File: config.mk
export PLATFORM = asap7
export DESIGN_NAME = mem_arb
export DESIGN_NICKNAME = d
export VERILOG_FILES = /design/src/rtl/sisc_pkg.sv /design/src/rtl/arb_pick.sv /design/src/rtl/mem_arb.sv
export SDC_FILE = /design/constraint.sdc
export NUM_CORES = 1
export LEC_CHECK = 0
export BUFFER_PORTS_ARGS = -buffer_cell BUFx2_ASAP7_75t_R
export CAP_MARGIN = 15
export CORE_AREA = 0.8 0.8 17 10.8
export CORNER = TC
export CTS_CLUSTER_DIAMETER = 10
export DETAILED_ROUTE_END_ITERATION = 16
export DIE_AREA = 0 0 17.8 11.6
export GPL_TIMING_DRIVEN = 0
export PLACE_DENSITY = 0.85
export SLEW_MARGIN = 20
export SYNTH_ARGS = -nofsm -noshare
export SYNTH_HDL_FRONTEND = slang
export SYNTH_SLANG_ARGS = --single-unit
export TNS_END_PERCENT = 100
File: constraint.sdc
# times in ps, capacitances in fF
create_clock -name clk -period 405 [get_ports clk]
set_clock_uncertainty 5 [all_clocks]
set_input_delay 40.5 -clock clk [delete_from_list [all_inputs] [get_ports clk]]
set_output_delay 40.5 -clock clk [all_outputs]
set_load 1 [all_outputs]
File: src/rtl/sisc_pkg.sv
// Shared definitions for the memory arbiter slice.
//  - state_t : arbiter FSM encoding (IDLE -> ACCESS -> DONE -> IDLE)
//  - owner_t : which requester owns the memory (OWN_IF = fetch, OWN_DM = data)
//  - other_owner() : the opposite requester, used for round-robin tie breaks
package sisc_pkg;

  typedef enum logic [1:0] {
    ST_IDLE   = 2'd0,
    ST_ACCESS = 2'd1,
    ST_DONE   = 2'd2
  } state_t;

  typedef enum logic {
    OWN_IF = 1'b0,
    OWN_DM = 1'b1
  } owner_t;

  function automatic owner_t other_owner(input owner_t cur);
    owner_t res;
    if (cur == OWN_IF) begin
      res = OWN_DM;
    end else begin
      res = OWN_IF;
    end
    return res;
  endfunction

endpackage

File: src/rtl/arb_pick.sv
// Combinational owner selection for mem_arb.
//  Inputs : if_req, dm_req (raw requests), last_owner (most recent grant)
//  Outputs: grant (any request present), owner (who gets the memory)
// Build option MEM_ARB_RR_EN:
//  - defined   : round-robin, a tie goes to the port that was not granted last
//  - undefined : fixed priority, a tie always goes to DM so the ctrl mem stage
//                never stalls behind a fetch; last_owner is ignored
module arb_pick
  import sisc_pkg::*;
(
  input  logic   if_req,
  input  logic   dm_req,
  input  owner_t last_owner,
  output logic   grant,
  output owner_t owner
);

  // Pick the owner for the next access from the live request lines
  always_comb begin
    grant = if_req | dm_req;
    owner = OWN_IF;
    if (if_req && dm_req) begin
`ifdef MEM_ARB_RR_EN
      owner = other_owner(last_owner);
`else
      owner = OWN_DM;
`endif
    end else if (dm_req) begin
      owner = OWN_DM;
    end else begin
      owner = OWN_IF;
    end
  end

`ifndef MEM_ARB_RR_EN
  // Fixed priority has no use for the previous owner.
  logic unused_last_owner_s;
  assign unused_last_owner_s = last_owner;
`endif

endmodule

File: src/rtl/mem_arb.sv
// mem_arb: shares one single-port memory between instruction fetch (IF) and
// data access (DM). Each granted access holds mem_en for MEM_LAT cycles, then
// the owner gets a one-cycle ack with read data in its own rdata register.
// Parameters: ADDR_W (address width), DATA_W (data width), MEM_LAT (>=1
// access cycles per transfer).
// Ports:
//  clk, rst                   clock (posedge), asynchronous active-high reset
//  if_req/if_addr             fetch request and address
//  if_rdata/if_ack            fetched word and completion pulse
//  dm_req/dm_we/dm_addr/
//  dm_wdata                   data request (store when dm_we=1)
//  dm_rdata/dm_ack            load data and completion pulse
//  mem_en/mem_we/mem_addr/
//  mem_wdata/mem_rdata        memory side
//  busy                       arbiter not idle
// Build option: MEM_ARB_RR_EN selects round-robin tie breaking (see arb_pick).
module mem_arb
  import sisc_pkg::*;
#(
  parameter int ADDR_W  = 16,
  parameter int DATA_W  = 32,
  parameter int MEM_LAT = 2
) (
  input  logic              clk,
  input  logic              rst,
  input  logic              if_req,
  input  logic [ADDR_W-1:0] if_addr,
  output logic [DATA_W-1:0] if_rdata,
  output logic              if_ack,
  input  logic              dm_req,
  input  logic              dm_we,
  input  logic [ADDR_W-1:0] dm_addr,
  input  logic [DATA_W-1:0] dm_wdata,
  output logic [DATA_W-1:0] dm_rdata,
  output logic              dm_ack,
  output logic              mem_en,
  output logic              mem_we,
  output logic [ADDR_W-1:0] mem_addr,
  output logic [DATA_W-1:0] mem_wdata,
  input  logic [DATA_W-1:0] mem_rdata,
  output logic              busy
);

  // Counter holds MEM_LAT-1 at most, one spare bit keeps it from wrapping.
  localparam int              CNT_W    = $clog2(MEM_LAT) + 1;
  localparam logic [CNT_W-1:0] CNT_LOAD = CNT_W'(MEM_LAT - 1);
  localparam logic [CNT_W-1:0] CNT_ZERO = {CNT_W{1'b0}};
  localparam logic [CNT_W-1:0] CNT_ONE  = CNT_W'(1);

  generate
    if (MEM_LAT < 1) begin : g_bad_lat
      $error("mem_arb: MEM_LAT must be at least 1");
    end
  endgenerate

  state_t              state_r;
  logic [CNT_W-1:0]    cnt_r;
  owner_t              owner_r;
  owner_t              last_owner_r;
  logic                mem_en_r;
  logic                mem_we_r;
  logic [ADDR_W-1:0]   mem_addr_r;
  logic [DATA_W-1:0]   mem_wdata_r;
  logic [DATA_W-1:0]   if_rdata_r;
  logic [DATA_W-1:0]   dm_rdata_r;
  logic                if_ack_r;
  logic                dm_ack_r;
  logic                busy_r;

  logic                grant_s;
  owner_t              owner_s;

  arb_pick u_pick (
    .if_req     (if_req),
    .dm_req     (dm_req),
    .last_owner (last_owner_r),
    .grant      (grant_s),
    .owner      (owner_s)
  );

  // Arbiter FSM: grant, count the access cycles, capture read data, ack.
  // last_owner_r only feeds the round-robin picker; in the fixed-priority
  // build nothing reads it and the flop is trimmed away.
  always_ff @(posedge clk or posedge rst) begin
    if (rst) begin
      state_r      <= ST_IDLE;
      cnt_r        <= CNT_ZERO;
      owner_r      <= OWN_IF;
      last_owner_r <= OWN_IF;
      mem_en_r     <= 1'b0;
      mem_we_r     <= 1'b0;
      mem_addr_r   <= {ADDR_W{1'b0}};
      mem_wdata_r  <= {DATA_W{1'b0}};
      if_rdata_r   <= {DATA_W{1'b0}};
      dm_rdata_r   <= {DATA_W{1'b0}};
      if_ack_r     <= 1'b0;
      dm_ack_r     <= 1'b0;
      busy_r       <= 1'b0;
    end else begin
      // Acks are single-cycle pulses; only the ACCESS exit raises one.
      if_ack_r <= 1'b0;
      dm_ack_r <= 1'b0;
      case (state_r)
        ST_IDLE: begin
          if (grant_s) begin
            state_r      <= ST_ACCESS;
            owner_r      <= owner_s;
            last_owner_r <= owner_s;
            cnt_r        <= CNT_LOAD;
            mem_en_r     <= 1'b1;
            busy_r       <= 1'b1;
            // Request fields are latched here so the requester may change
            // them freely while the access runs.
            if (owner_s == OWN_DM) begin
              mem_addr_r  <= dm_addr;
              mem_we_r    <= dm_we;
              mem_wdata_r <= dm_wdata;
            end else begin
              mem_addr_r  <= if_addr;
              mem_we_r    <= 1'b0;
              mem_wdata_r <= {DATA_W{1'b0}};
            end
          end else begin
            state_r <= ST_IDLE;
          end
        end
        ST_ACCESS: begin
          if (cnt_r != CNT_ZERO) begin
            cnt_r <= cnt_r - CNT_ONE;
          end else begin
            state_r  <= ST_DONE;
            mem_en_r <= 1'b0;
            mem_we_r <= 1'b0;
            if (owner_r == OWN_DM) begin
              dm_ack_r <= 1'b1;
              // A store leaves the previous load data in place.
              if (!mem_we_r) begin
                dm_rdata_r <= mem_rdata;
              end else begin
                dm_rdata_r <= dm_rdata_r;
              end
            end else begin
              if_ack_r   <= 1'b1;
              if_rdata_r <= mem_rdata;
            end
          end
        end
        ST_DONE: begin
          state_r <= ST_IDLE;
          busy_r  <= 1'b0;
        end
        default: begin
          state_r  <= ST_IDLE;
          mem_en_r <= 1'b0;
          mem_we_r <= 1'b0;
          busy_r   <= 1'b0;
        end
      endcase
    end
  end

  assign if_rdata  = if_rdata_r;
  assign if_ack    = if_ack_r;
  assign dm_rdata  = dm_rdata_r;
  assign dm_ack    = dm_ack_r;
  assign mem_en    = mem_en_r;
  assign mem_we    = mem_we_r;
  assign mem_addr  = mem_addr_r;
  assign mem_wdata = mem_wdata_r;
  assign busy      = busy_r;

endmodule
==> impl_metrics.yaml, run 1 <==
finish:
  final_cell_mix: "BUFx2_ASAP7_75t_R (401), INVx1_ASAP7_75t_R (136), DFFASRHQNx1_ASAP7_75t_R (122), TIEHIx1_ASAP7_75t_R (122), OA21x2_ASAP7_75t_R (65)"
  final_layout_size_suffix_gt1_share_pct: 53.4
  flow.area_growth_from_synthesis_pct: 52.4
  utilization_pct: 74.1
  layout.cells.most_common: "BUFx2_ASAP7_75t_R"
  finalInstanceArea_um2: 120
  layout.filler_cells: 756
  finalNetCount: 1143
  n_antenna_cell: 0
synth:
  synth.area.top_cells: "DFFASRHQNx1_ASAP7_75t_R (59%), OA21x2_ASAP7_75t_R (8.5%), INVx1_ASAP7_75t_R (7.6%)"
  post_synth.cell_area_avg_um2: 0.151
  synthDistinctLibCells: 25
  yosysWarnings: 1
  post-synth-top-area-cell: "DFFASRHQNx1_ASAP7_75t_R"
  ys_ff_latch: 122
  synth_top_area_share_pct: 58.9
  synthesized_cell_area_um2: 78.5
  ys_seq_area_share_pct: 58.9
  synth_cells: 519
clock_network:
  clk_pin_slew_ps: 16
  worst_skew_pair.late_latency_ps: 82
  clock_tree.buffer_depth: 2
  postCtsResizedCells: 0
  tritoncts.num_buffers: 17
  clock_sink_count: 122
  cts_tree: "built"
  cts.root.buffer_cell: "BUFx4_ASAP7_75t_R"
  htree_num_levels: 4
place:
  final_gp_congestion: 0.569
  port_buffers: 217
  postPlaceCellArea_um2: 103
  dpl.hpwl_um: 1390
drt:
  routed_via_density: 6.18
  avgRoutedWirePerCell_um: 1.80
  wirelength_um: 2030
  post-route-drc-count: 0
  drt_iter0_drc: 132
  routed_antenna_nets: 0
  firstDrtPassIters: 4
  routed-via-count: 6976
setup_path:
  cp_cell_sequence: "AND2x2 > OA21x2 > BUFx2 > OA211x2 > BUFx2 > AOI21x1"
  critPathSlowestCell: "DFFASRHQNx1_ASAP7_75t_R"
  critPathMostFrequentCell: "BUFx2_ASAP7_75t_R"
  cp-start-kind: "flop"
  worst_ep_required_time_ps: 461
  setup.worst_path.end_class: "flop"
  worstPathArrival_ps: 337
  critical_path.max_fanout: 10
  type_of_the_setup_path_with_the_least_slack: "flop to flop"
  critical-path-max-stage-delay_ps: 80
run:
  timing.max_cap.violations: 0
sta:
  hold_viol: 0
  layout_min_cycle_time_ps: 281
  maxSlewViolCount: 0
  layout_worst_path_cycle_share_pct: 69.5
  unrepaired_setup_endpoints_after_global_routing: "no"
  slew-limit-headroom_pct: 62.8
  timing.final.setup_violations: 0
  achievable-frequency_mhz: 3550
  tns_ps: 0
  slew_at_the_pin_closest_to_its_max_slew_limit_ps: 119
global_routing:
  grt_pass1_wl_um: 3260
  groute.usage.overall_pct: 12.1
  grt_max_degree: 46
  overflow_after_grt: 0
  vias_in_the_first_global_route: 6847
power_and_ir_drop:
  fin_total_pwr_mw: 1.95
  peakVddDrop_uv: 6830
  total_leakage_power_nw: 87.2
  power_per_cell_area_nw_per_um2: 16300
floorplan:
  placeableCoreArea_um2: 161
  rows: 37
  initial_core_util_pct: 48.6
  die-width_um: 17.8
  die_h_um: 11.6
  design.die.area_um2: 206
  io_pins: 218
hold_path:
  min-delay-path-class: "primary input to flop"
run_status:
  result_of_the_run: "finished clean"
==> metal layers <==
layer | GRT usage, % | routed length [um]
M4 | 5.19 | 314
M7 | 0 | 0
M6 | 0 | 0
M3 | 24.2 | 950
M5 | 3.55 | 93
M2 | 27.1 | 673
==> state kept, by name, indices dropped and copies added, names as in the netlist <==
register / count
dm_rdata: 32
busy: 1
owner_r: 1
mem_wdata: 32
cnt_r: 2
if_ack: 1
state_r: 2
mem_en: 1
mem_addr: 16
mem_we: 1
if_rdata: 32
dm_ack: 1
==> power breakdown <==
part           internal, mW  switching, mW
combinational         0.465          0.402
clock                 0.230          0.150
sequential            0.611         0.0919
==> kinds of logic after synthesis <==
logic type             after synthesis  share of synthesized area (%)
other                                1                         0.0558
buffers and inverters              168                           11.6
AO/OA/AOI/OAI                      138                           19.2
AND/OR/NAND/NOR                     90                           10.2
flip-flops                         122                           58.9
==> cell type report <==
| cell class | count | area [um^2] | area share (%) |
|---|---|---|---|
| plain buffers | 30 | 3.08 | 2.57 |
| well taps | 74 | 2.16 | 1.80 |
| multi-input cells | 228 | 23.0 | 19.3 |
| repair buffers | 383 | 28.5 | 23.9 |
| clock buffers | 24 | 4.40 | 3.68 |
| clock inverters | 8 | 0.685 | 0.573 |
| inverters | 138 | 6.09 | 5.10 |
| tie cells | 122 | 5.34 | 4.46 |
| flip-flops and latches | 122 | 46.2 | 38.7 |
==> cells in the mapped netlist, drive strengths merged <==
master       n
OA211       16
AND2         2
TIEHI        1
OAI21        1
AO21         5
OR2         32
OR4          1
DFFASRHQN  122
NAND2       49
AND3         3
AOI21       17
OR5          1
AOI211       1
BUF         30
NOR2         1
INV        138
OA21        65
OR3          1
AO32        33
==> path summary, 6_finish.rpt <==
| kind | startpoint | cells after the start | endpoint | slack (ps) |
|---|---|---|---|---|
| max | state_r[0] | 6 | mem_addr[3] | 124 |
| min | dm_addr[15] | 5 | mem_addr[15] | 7 |
| max reg2reg | state_r[0] | 6 | mem_addr[3] | 124 |
| min reg2reg | mem_addr[2] | 1 | mem_addr[2] | 52 |
| max in group asynchronous | rst | 5 | mem_addr[11] | 287 |
| min in group asynchronous | rst | 4 | mem_wdata[25] | 8 |
==> worst max-delay path, delay by kind of cell (launching register included) <==
family	cells	cell delay, ps
flops	1	80
compound gates	3	78
buf+inv	2	51
simple gates	1	43
==> per-stage QoR <==
step | hold slack (ps) | cells | worst slack, ps
after CTS | 6.48 | 1129 | 125
after floorplan | 41.8 | 640 | 32.0
after global routing | 2.89 | 1129 | 115
after detailed placement | 52.7 | 933 | 135
final | 6.59 | 1129 | 124
after global placement | 52.7 | 931 | -65.8
==> timing repair <==
action	CTS	global route
setup buffers	0	0
hold endpoints to repair	156	0
hold buffers	164	0
Note: power is estimated with default switching activity, not from simulation.
==> inputs of run 2 (changes only) <==
==> constraint.sdc (replaced) <==
# times in ps, capacitances in fF
create_clock -name clk -period 270 [get_ports clk]
set_clock_uncertainty 5 [all_clocks]
set_input_delay 27 -clock clk [delete_from_list [all_inputs] [get_ports clk]]
set_output_delay 27 -clock clk [all_outputs]
set_load 1 [all_outputs]
==> run 2 against run 1 <==
Effect of this change:
- setup slack got worse by 120 ps
- sequential cell count unchanged
- critical path depth unchanged
- clock-buffer cell count unchanged
- sequential power increased by 51%
==> impl_metrics.yaml, run 2 (synthesis results as in run 1) <==
run:
  timing.max_cap.violations: 0
setup_path:
  r2r_start: "state_r[1]"
  critical_path.max_fanout: 10
  cp_num_cells: 6
  cp_cell_sequence: "AND2x2 > OA21x2 > BUFx2 > OA211x2 > AOI21x1 > BUFx2"
  critical-path-max-stage-delay_ps: 74
  crit-reg2reg-capture: "mem_addr[7]"
  type_of_the_setup_path_with_the_least_slack: "flop to flop"
  cp-start-kind: "flop"
  worstPathArrival_ps: 327
  setup.worst_path.end_class: "flop"
  critPathSlowestCell: "DFFASRHQNx1_ASAP7_75t_R"
  timing.reg2reg.setup_slack_ps: 2
  worst_ep_required_time_ps: 329
  worst_path_dominant_cell_family: "compound AO/OA/AOI/OAI gates"
  critPathMostFrequentCell: "BUFx2_ASAP7_75t_R"
  timing.critical_path.buf_inv: 2
  r2r_cells: 6
power_and_ir_drop:
  power_switching_mw: 1.02
  power_per_cell_area_nw_per_um2: 24000
  clockPowerShare_pct: 18.8
  intPower_mw: 2.04
  peakVddDrop_uv: 11400
  power.sequential.fraction_pct: 34.6
  power_switching_share_pct: 33.2
  total_leakage_power_nw: 95.2
  comb_power_share_pct: 46.7
hold_path:
  worst_hold_path.num_cells: 4
  min-delay-path-class: "primary input to flop"
  hold_path_startpoint: "mem_rdata[3]"
  hold_path_end: "dm_rdata[3]"
clock_network:
  clock_tree.buffer_depth: 2
  clock_sink_count: 122
  tritoncts.num_buffers: 17
  clk_pin_slew_ps: 14
  cts.root.buffer_cell: "BUFx4_ASAP7_75t_R"
  worst_skew_pair.late_latency_ps: 83
  cts_tree: "built"
  htree_num_levels: 4
global_routing:
  grt_max_degree: 50
  vias_in_the_first_global_route: 7034
  grt.m4_usage_pct: 5.23
  grt.busiest_layer: "M2"
  groute.usage.overall_pct: 12.5
  grt_use_m3_pct: 25.3
  overflow_after_grt: 0
  global_route.usage.m2_pct: 27.7
  grt_pass1_wl_um: 3370
finish:
  final_cell_mix: "BUFx2_ASAP7_75t_R (498), INVx1_ASAP7_75t_R (135), DFFASRHQNx1_ASAP7_75t_R (122), TIEHIx1_ASAP7_75t_R (122), OA21x2_ASAP7_75t_R (65)"
  utilization_pct: 79.0
  n_antenna_cell: 0
  layout.cells.most_common: "BUFx2_ASAP7_75t_R"
  final_layout_size_suffix_gt1_share_pct: 57.7
  layout.filler_cells: 650
  ff_latch_area_um2: 46.2
  multiInputGateArea_um2: 23.1
  flow.area_growth_from_synthesis_pct: 62.4
  finalNetCount: 1247
drt:
  post-route-drc-count: 0
  routed_antenna_nets: 0
  wirelength_m2_um: 718
  routed_via_density: 6.12
  avgRoutedWirePerCell_um: 1.86
  wirelength_um: 2300
  m3_length_um: 1140
  firstDrtPassIters: 4
  m4RoutedLength_um: 325
  routed-via-count: 7549
  drt_iter0_drc: 186
floorplan:
  die-width_um: 17.8
  rows: 37
  die_h_um: 11.6
  io_pins: 218
  initial_core_util_pct: 48.6
  placeableCoreArea_um2: 161
  design.die.area_um2: 206
sta:
  timing.final.setup_violations: 0
  layout_worst_path_cycle_share_pct: 99.1
  hold_viol: 0
  achievable-frequency_mhz: 3740
  slew-limit-headroom_pct: 63.4
  tns_ps: 0
  layout_min_cycle_time_ps: 268
  maxSlewViolCount: 0
  unrepaired_setup_endpoints_after_global_routing: "yes"
  slew_at_the_pin_closest_to_its_max_slew_limit_ps: 117
place:
  final_gp_congestion: 0.554
  port_buffers: 217
  dpl.hpwl_um: 1370
run_status:
  result_of_the_run: "finished clean"
==> run 2: tightest hold or removal path, stage by stage <==
cell                delay (ps)
BUFx2_ASAP7_75t_R           15
BUFx2_ASAP7_75t_R           18
BUFx2_ASAP7_75t_R           19
OA21x2_ASAP7_75t_R          24
==> run 2: cell type report <==
cell class | count | area share [%]
Multi-Input combinational cell | 228 | 18.1
Tap cell | 74 | 1.69
Timing Repair Buffer | 487 | 28.5
Clock inverter | 8 | 0.538
Clock buffer | 24 | 3.46
Inverter | 138 | 4.80
Buffer | 30 | 2.43
Sequential cell | 122 | 36.3
Tie cell | 122 | 4.19
==> run 2: repair_timing <==
item,CTS,global route
setup endpoints to repair,20,83
setup buffers,1,5
hold buffers,195,66
gates resized for setup,1,2
pin swaps,0,2
gates cloned,0,1
endpoints found under the hold margin,140,37
==> run 2: per-stage QoR <==
step,instances,area [um^2],power [mW],hold slack [ps],setup WS (ps)
after CTS,1161,122,2.99,-22.0,3.16
after floorplan,640,83.8,1.87,28.3,22.2
after global placement,931,102,2.27,45.1,0.242
after global routing,1233,127,3.15,0.737,-2.73
final,1233,127,3.06,3.85,2.33
after detailed placement,933,103,2.29,42.1,1.70
==> run 2: worst max-delay path by stage <==
stage / start / endpoint / slack, ps
after floorplan: cnt_r[0] / dm_rdata[10] / 22
after global placement: cnt_r[0] / if_rdata[25] / 0.2
after detailed placement: cnt_r[0] / if_rdata[25] / 2
after CTS: state_r[1] / dm_rdata[3] / 3
after global routing: state_r[1] / mem_addr[7] / -3
final: state_r[1] / mem_addr[7] / 2
==> run 2: power groups by stage <==
stage	Combinational, mW	Clock [mW]	Sequential (mW)
2_1_floorplan	0.829	0	1.05
3_3_place_gp	1.21	0	1.06
3_5_place_dp	1.23	0	1.06
4_1_cts	1.36	0.575	1.05
5_1_grt	1.49	0.594	1.07
6_report	1.43	0.573	1.06
==> run 2: metal layers <==
metal,share of wire (%),vias up
M7,0,-
M5,4.7,0
M6,0,0
M3,50,753
M4,14,153
M2,31,3882
M1,-,2761
==> inputs of run 3 (changes only) <==
--- a/config.mk
+++ b/config.mk
@@ -9,6 +9,7 @@
 export CAP_MARGIN = 15
 export CORE_AREA = 0.8 0.8 17 10.8
 export CORNER = TC
+export CTS_BUF_LIST = BUFx8_ASAP7_75t_R BUFx16f_ASAP7_75t_R
 export CTS_CLUSTER_DIAMETER = 10
 export DETAILED_ROUTE_END_ITERATION = 16
 export DIE_AREA = 0 0 17.8 11.6
==> run 3 against run 2 <==
Effect of this change:
- utilization is 3.1 points lower
- critical path depth stayed put
- register-to-register slack better by 2 ps
- sequential cell count did not move
- critical endpoint is now dm_rdata[3]
- largest cell class unchanged
==> impl_metrics.yaml, run 3 (synthesis results as in run 1) <==
sta:
  hold_viol: 0
  slew_at_the_pin_closest_to_its_max_slew_limit_ps: 116
  slew-limit-headroom_pct: 63.9
  layout_min_cycle_time_ps: 266
  layout_worst_path_cycle_share_pct: 98.6
  unrepaired_setup_endpoints_after_global_routing: "yes"
  finalWorstSetupSlack_ps: 3.86
  timing.final.setup_violations: 0
  achievable-frequency_mhz: 3760
  maxSlewViolCount: 0
drt:
  drt_iter0_drc: 150
  routed-via-count: 7031
  wirelength_um: 2110
  routed_via_density: 6.14
  avgRoutedWirePerCell_um: 1.84
  routed_antenna_nets: 0
  firstDrtPassIters: 4
  post-route-drc-count: 0
finish:
  instances_no_fill: 1146
  final_cell_mix: "BUFx2_ASAP7_75t_R (408), INVx1_ASAP7_75t_R (138), DFFASRHQNx1_ASAP7_75t_R (122), TIEHIx1_ASAP7_75t_R (122), OA21x2_ASAP7_75t_R (65)"
  finalNetCount: 1160
  final_layout_size_suffix_gt1_share_pct: 54.0
  flow.area_growth_from_synthesis_pct: 56.1
  n_antenna_cell: 0
  layout.cells.most_common: "BUFx2_ASAP7_75t_R"
floorplan:
  rows: 37
  die_h_um: 11.6
  die-width_um: 17.8
  design.die.area_um2: 206
  io_pins: 218
  initial_core_util_pct: 48.6
  placeableCoreArea_um2: 161
power_and_ir_drop:
  power_switching_mw: 1.01
  power_switching_share_pct: 32.8
  power_per_cell_area_nw_per_um2: 25100
  intPower_mw: 2.07
  clockPowerShare_pct: 22.6
  total_leakage_power_nw: 91.4
  fin_total_pwr_mw: 3.08
  power.sequential.fraction_pct: 34.4
  comb_power_share_pct: 43.0
  peakVddDrop_uv: 10700
place:
  port_buffers: 217
  dp_slack_ps: 1.70
  dpl.hpwl_um: 1370
  place_inst: 933
  final_gp_congestion: 0.554
run_status:
  result_of_the_run: "finished clean"
clock_network:
  clock_tree.buffer_depth: 2
  cts.root.buffer_cell: "BUFx8_ASAP7_75t_R"
  tritoncts.num_buffers: 17
  cts_tree: "built"
  htree_num_levels: 4
  worst_skew_pair.late_latency_ps: 79
  clk_pin_slew_ps: 12
  clock_sink_count: 122
setup_path:
  timing.reg2reg.setup_slack_ps: 4
  worst_ep_required_time_ps: 319
  worstPathArrival_ps: 315
  type_of_the_setup_path_with_the_least_slack: "flop to flop"
  critical_path.max_fanout: 10
  setup.worst_path.end_class: "flop"
  cp-start-kind: "flop"
global_routing:
  overflow_after_grt: 0
  vias_in_the_first_global_route: 6845
  groute.usage.overall_pct: 12.4
  grt_max_degree: 50
  grt_pass1_wl_um: 3310
run:
  timing.max_cap.violations: 0
hold_path:
  min-delay-path-class: "primary input to flop"
-- run 3: final timing paths --
path	from	end	depth (start not counted)
max reg2reg	state_r[1]	dm_rdata[3]	6
min reg2reg	mem_addr[4]	mem_addr[4]	1
max in group asynchronous	rst	dm_rdata[18]	5
max	state_r[1]	dm_rdata[3]	6
min	dm_addr[11]	mem_addr[11]	5
min in group asynchronous	rst	if_rdata[30]	5
-- run 3: critical path: stages (launching register included) --
cell and delay [ps]:
DFFASRHQNx1_ASAP7_75t_R 77, INVx2_ASAP7_75t_R 21, OR5x1_ASAP7_75t_R 48, BUFx6f_ASAP7_75t_R 27
BUFx12f_ASAP7_75t_R 25, NAND2x1_ASAP7_75t_R 12, OA21x2_ASAP7_75t_R 24
-- run 3: final cells by class --
class                   count  area [um^2]
plain buffers              30         3.08
tie cells                 122         5.34
inverters                 138         6.12
multi-input cells         228         23.1
fillers                   687         38.8
clock buffers              17         5.31
clock inverters            15         1.05
flip-flops and latches    122         46.2
repair buffers            400         30.0
well taps                  74         2.16
-- run 3: what timing repair did --
action / in CTS / in global routing
hold buffers: 169 / 5
endpoints found under the hold margin: 140 / 5
cloned: 0 / 0
endpoints found under the setup margin: 25 / 62
pin swaps: 0 / 1
setup buffers: 1 / 6
gates resized for setup: 1 / 3
-- run 3: power by group through the flow --
stage / Sequential (mW) / Clock, mW / Combinational, mW
6_report: 1.06 / 0.695 / 1.33
3_5_place_dp: 1.06 / 0 / 1.23
2_1_floorplan: 1.05 / 0 / 0.829
4_1_cts: 1.06 / 0.699 / 1.29
5_1_grt: 1.07 / 0.717 / 1.39
3_3_place_gp: 1.06 / 0 / 1.21
-- run 3: layer usage --
| metal | part of all wire (%) | wire length (um) | vias up | GRT usage [%] |
|---|---|---|---|---|
| M7 | 0 | 0 | - | 0 |
| M3 | 49 | 1030 | 680 | 25.3 |
| M2 | 32 | 682 | 3632 | 27.2 |
| M1 | - | - | 2587 | - |
| M6 | 0 | 0 | 0 | 0 |
| M5 | 4.3 | 91 | 0 | 3.57 |
| M4 | 15 | 312 | 132 | 5.06 |
-- run 3: through the flow --
step	instance area, um^2	setup TNS [ps]	utilization, %	hold WS (ps)
after floorplan	83.8	0	-	28.3
after global placement	102	0	63.1	45.1
after detailed placement	103	0	63.6	42.1
after CTS	121	0	75.3	0.0644
after global routing	122	-12.8	75.9	0.144
final	122	0	75.9	0.254
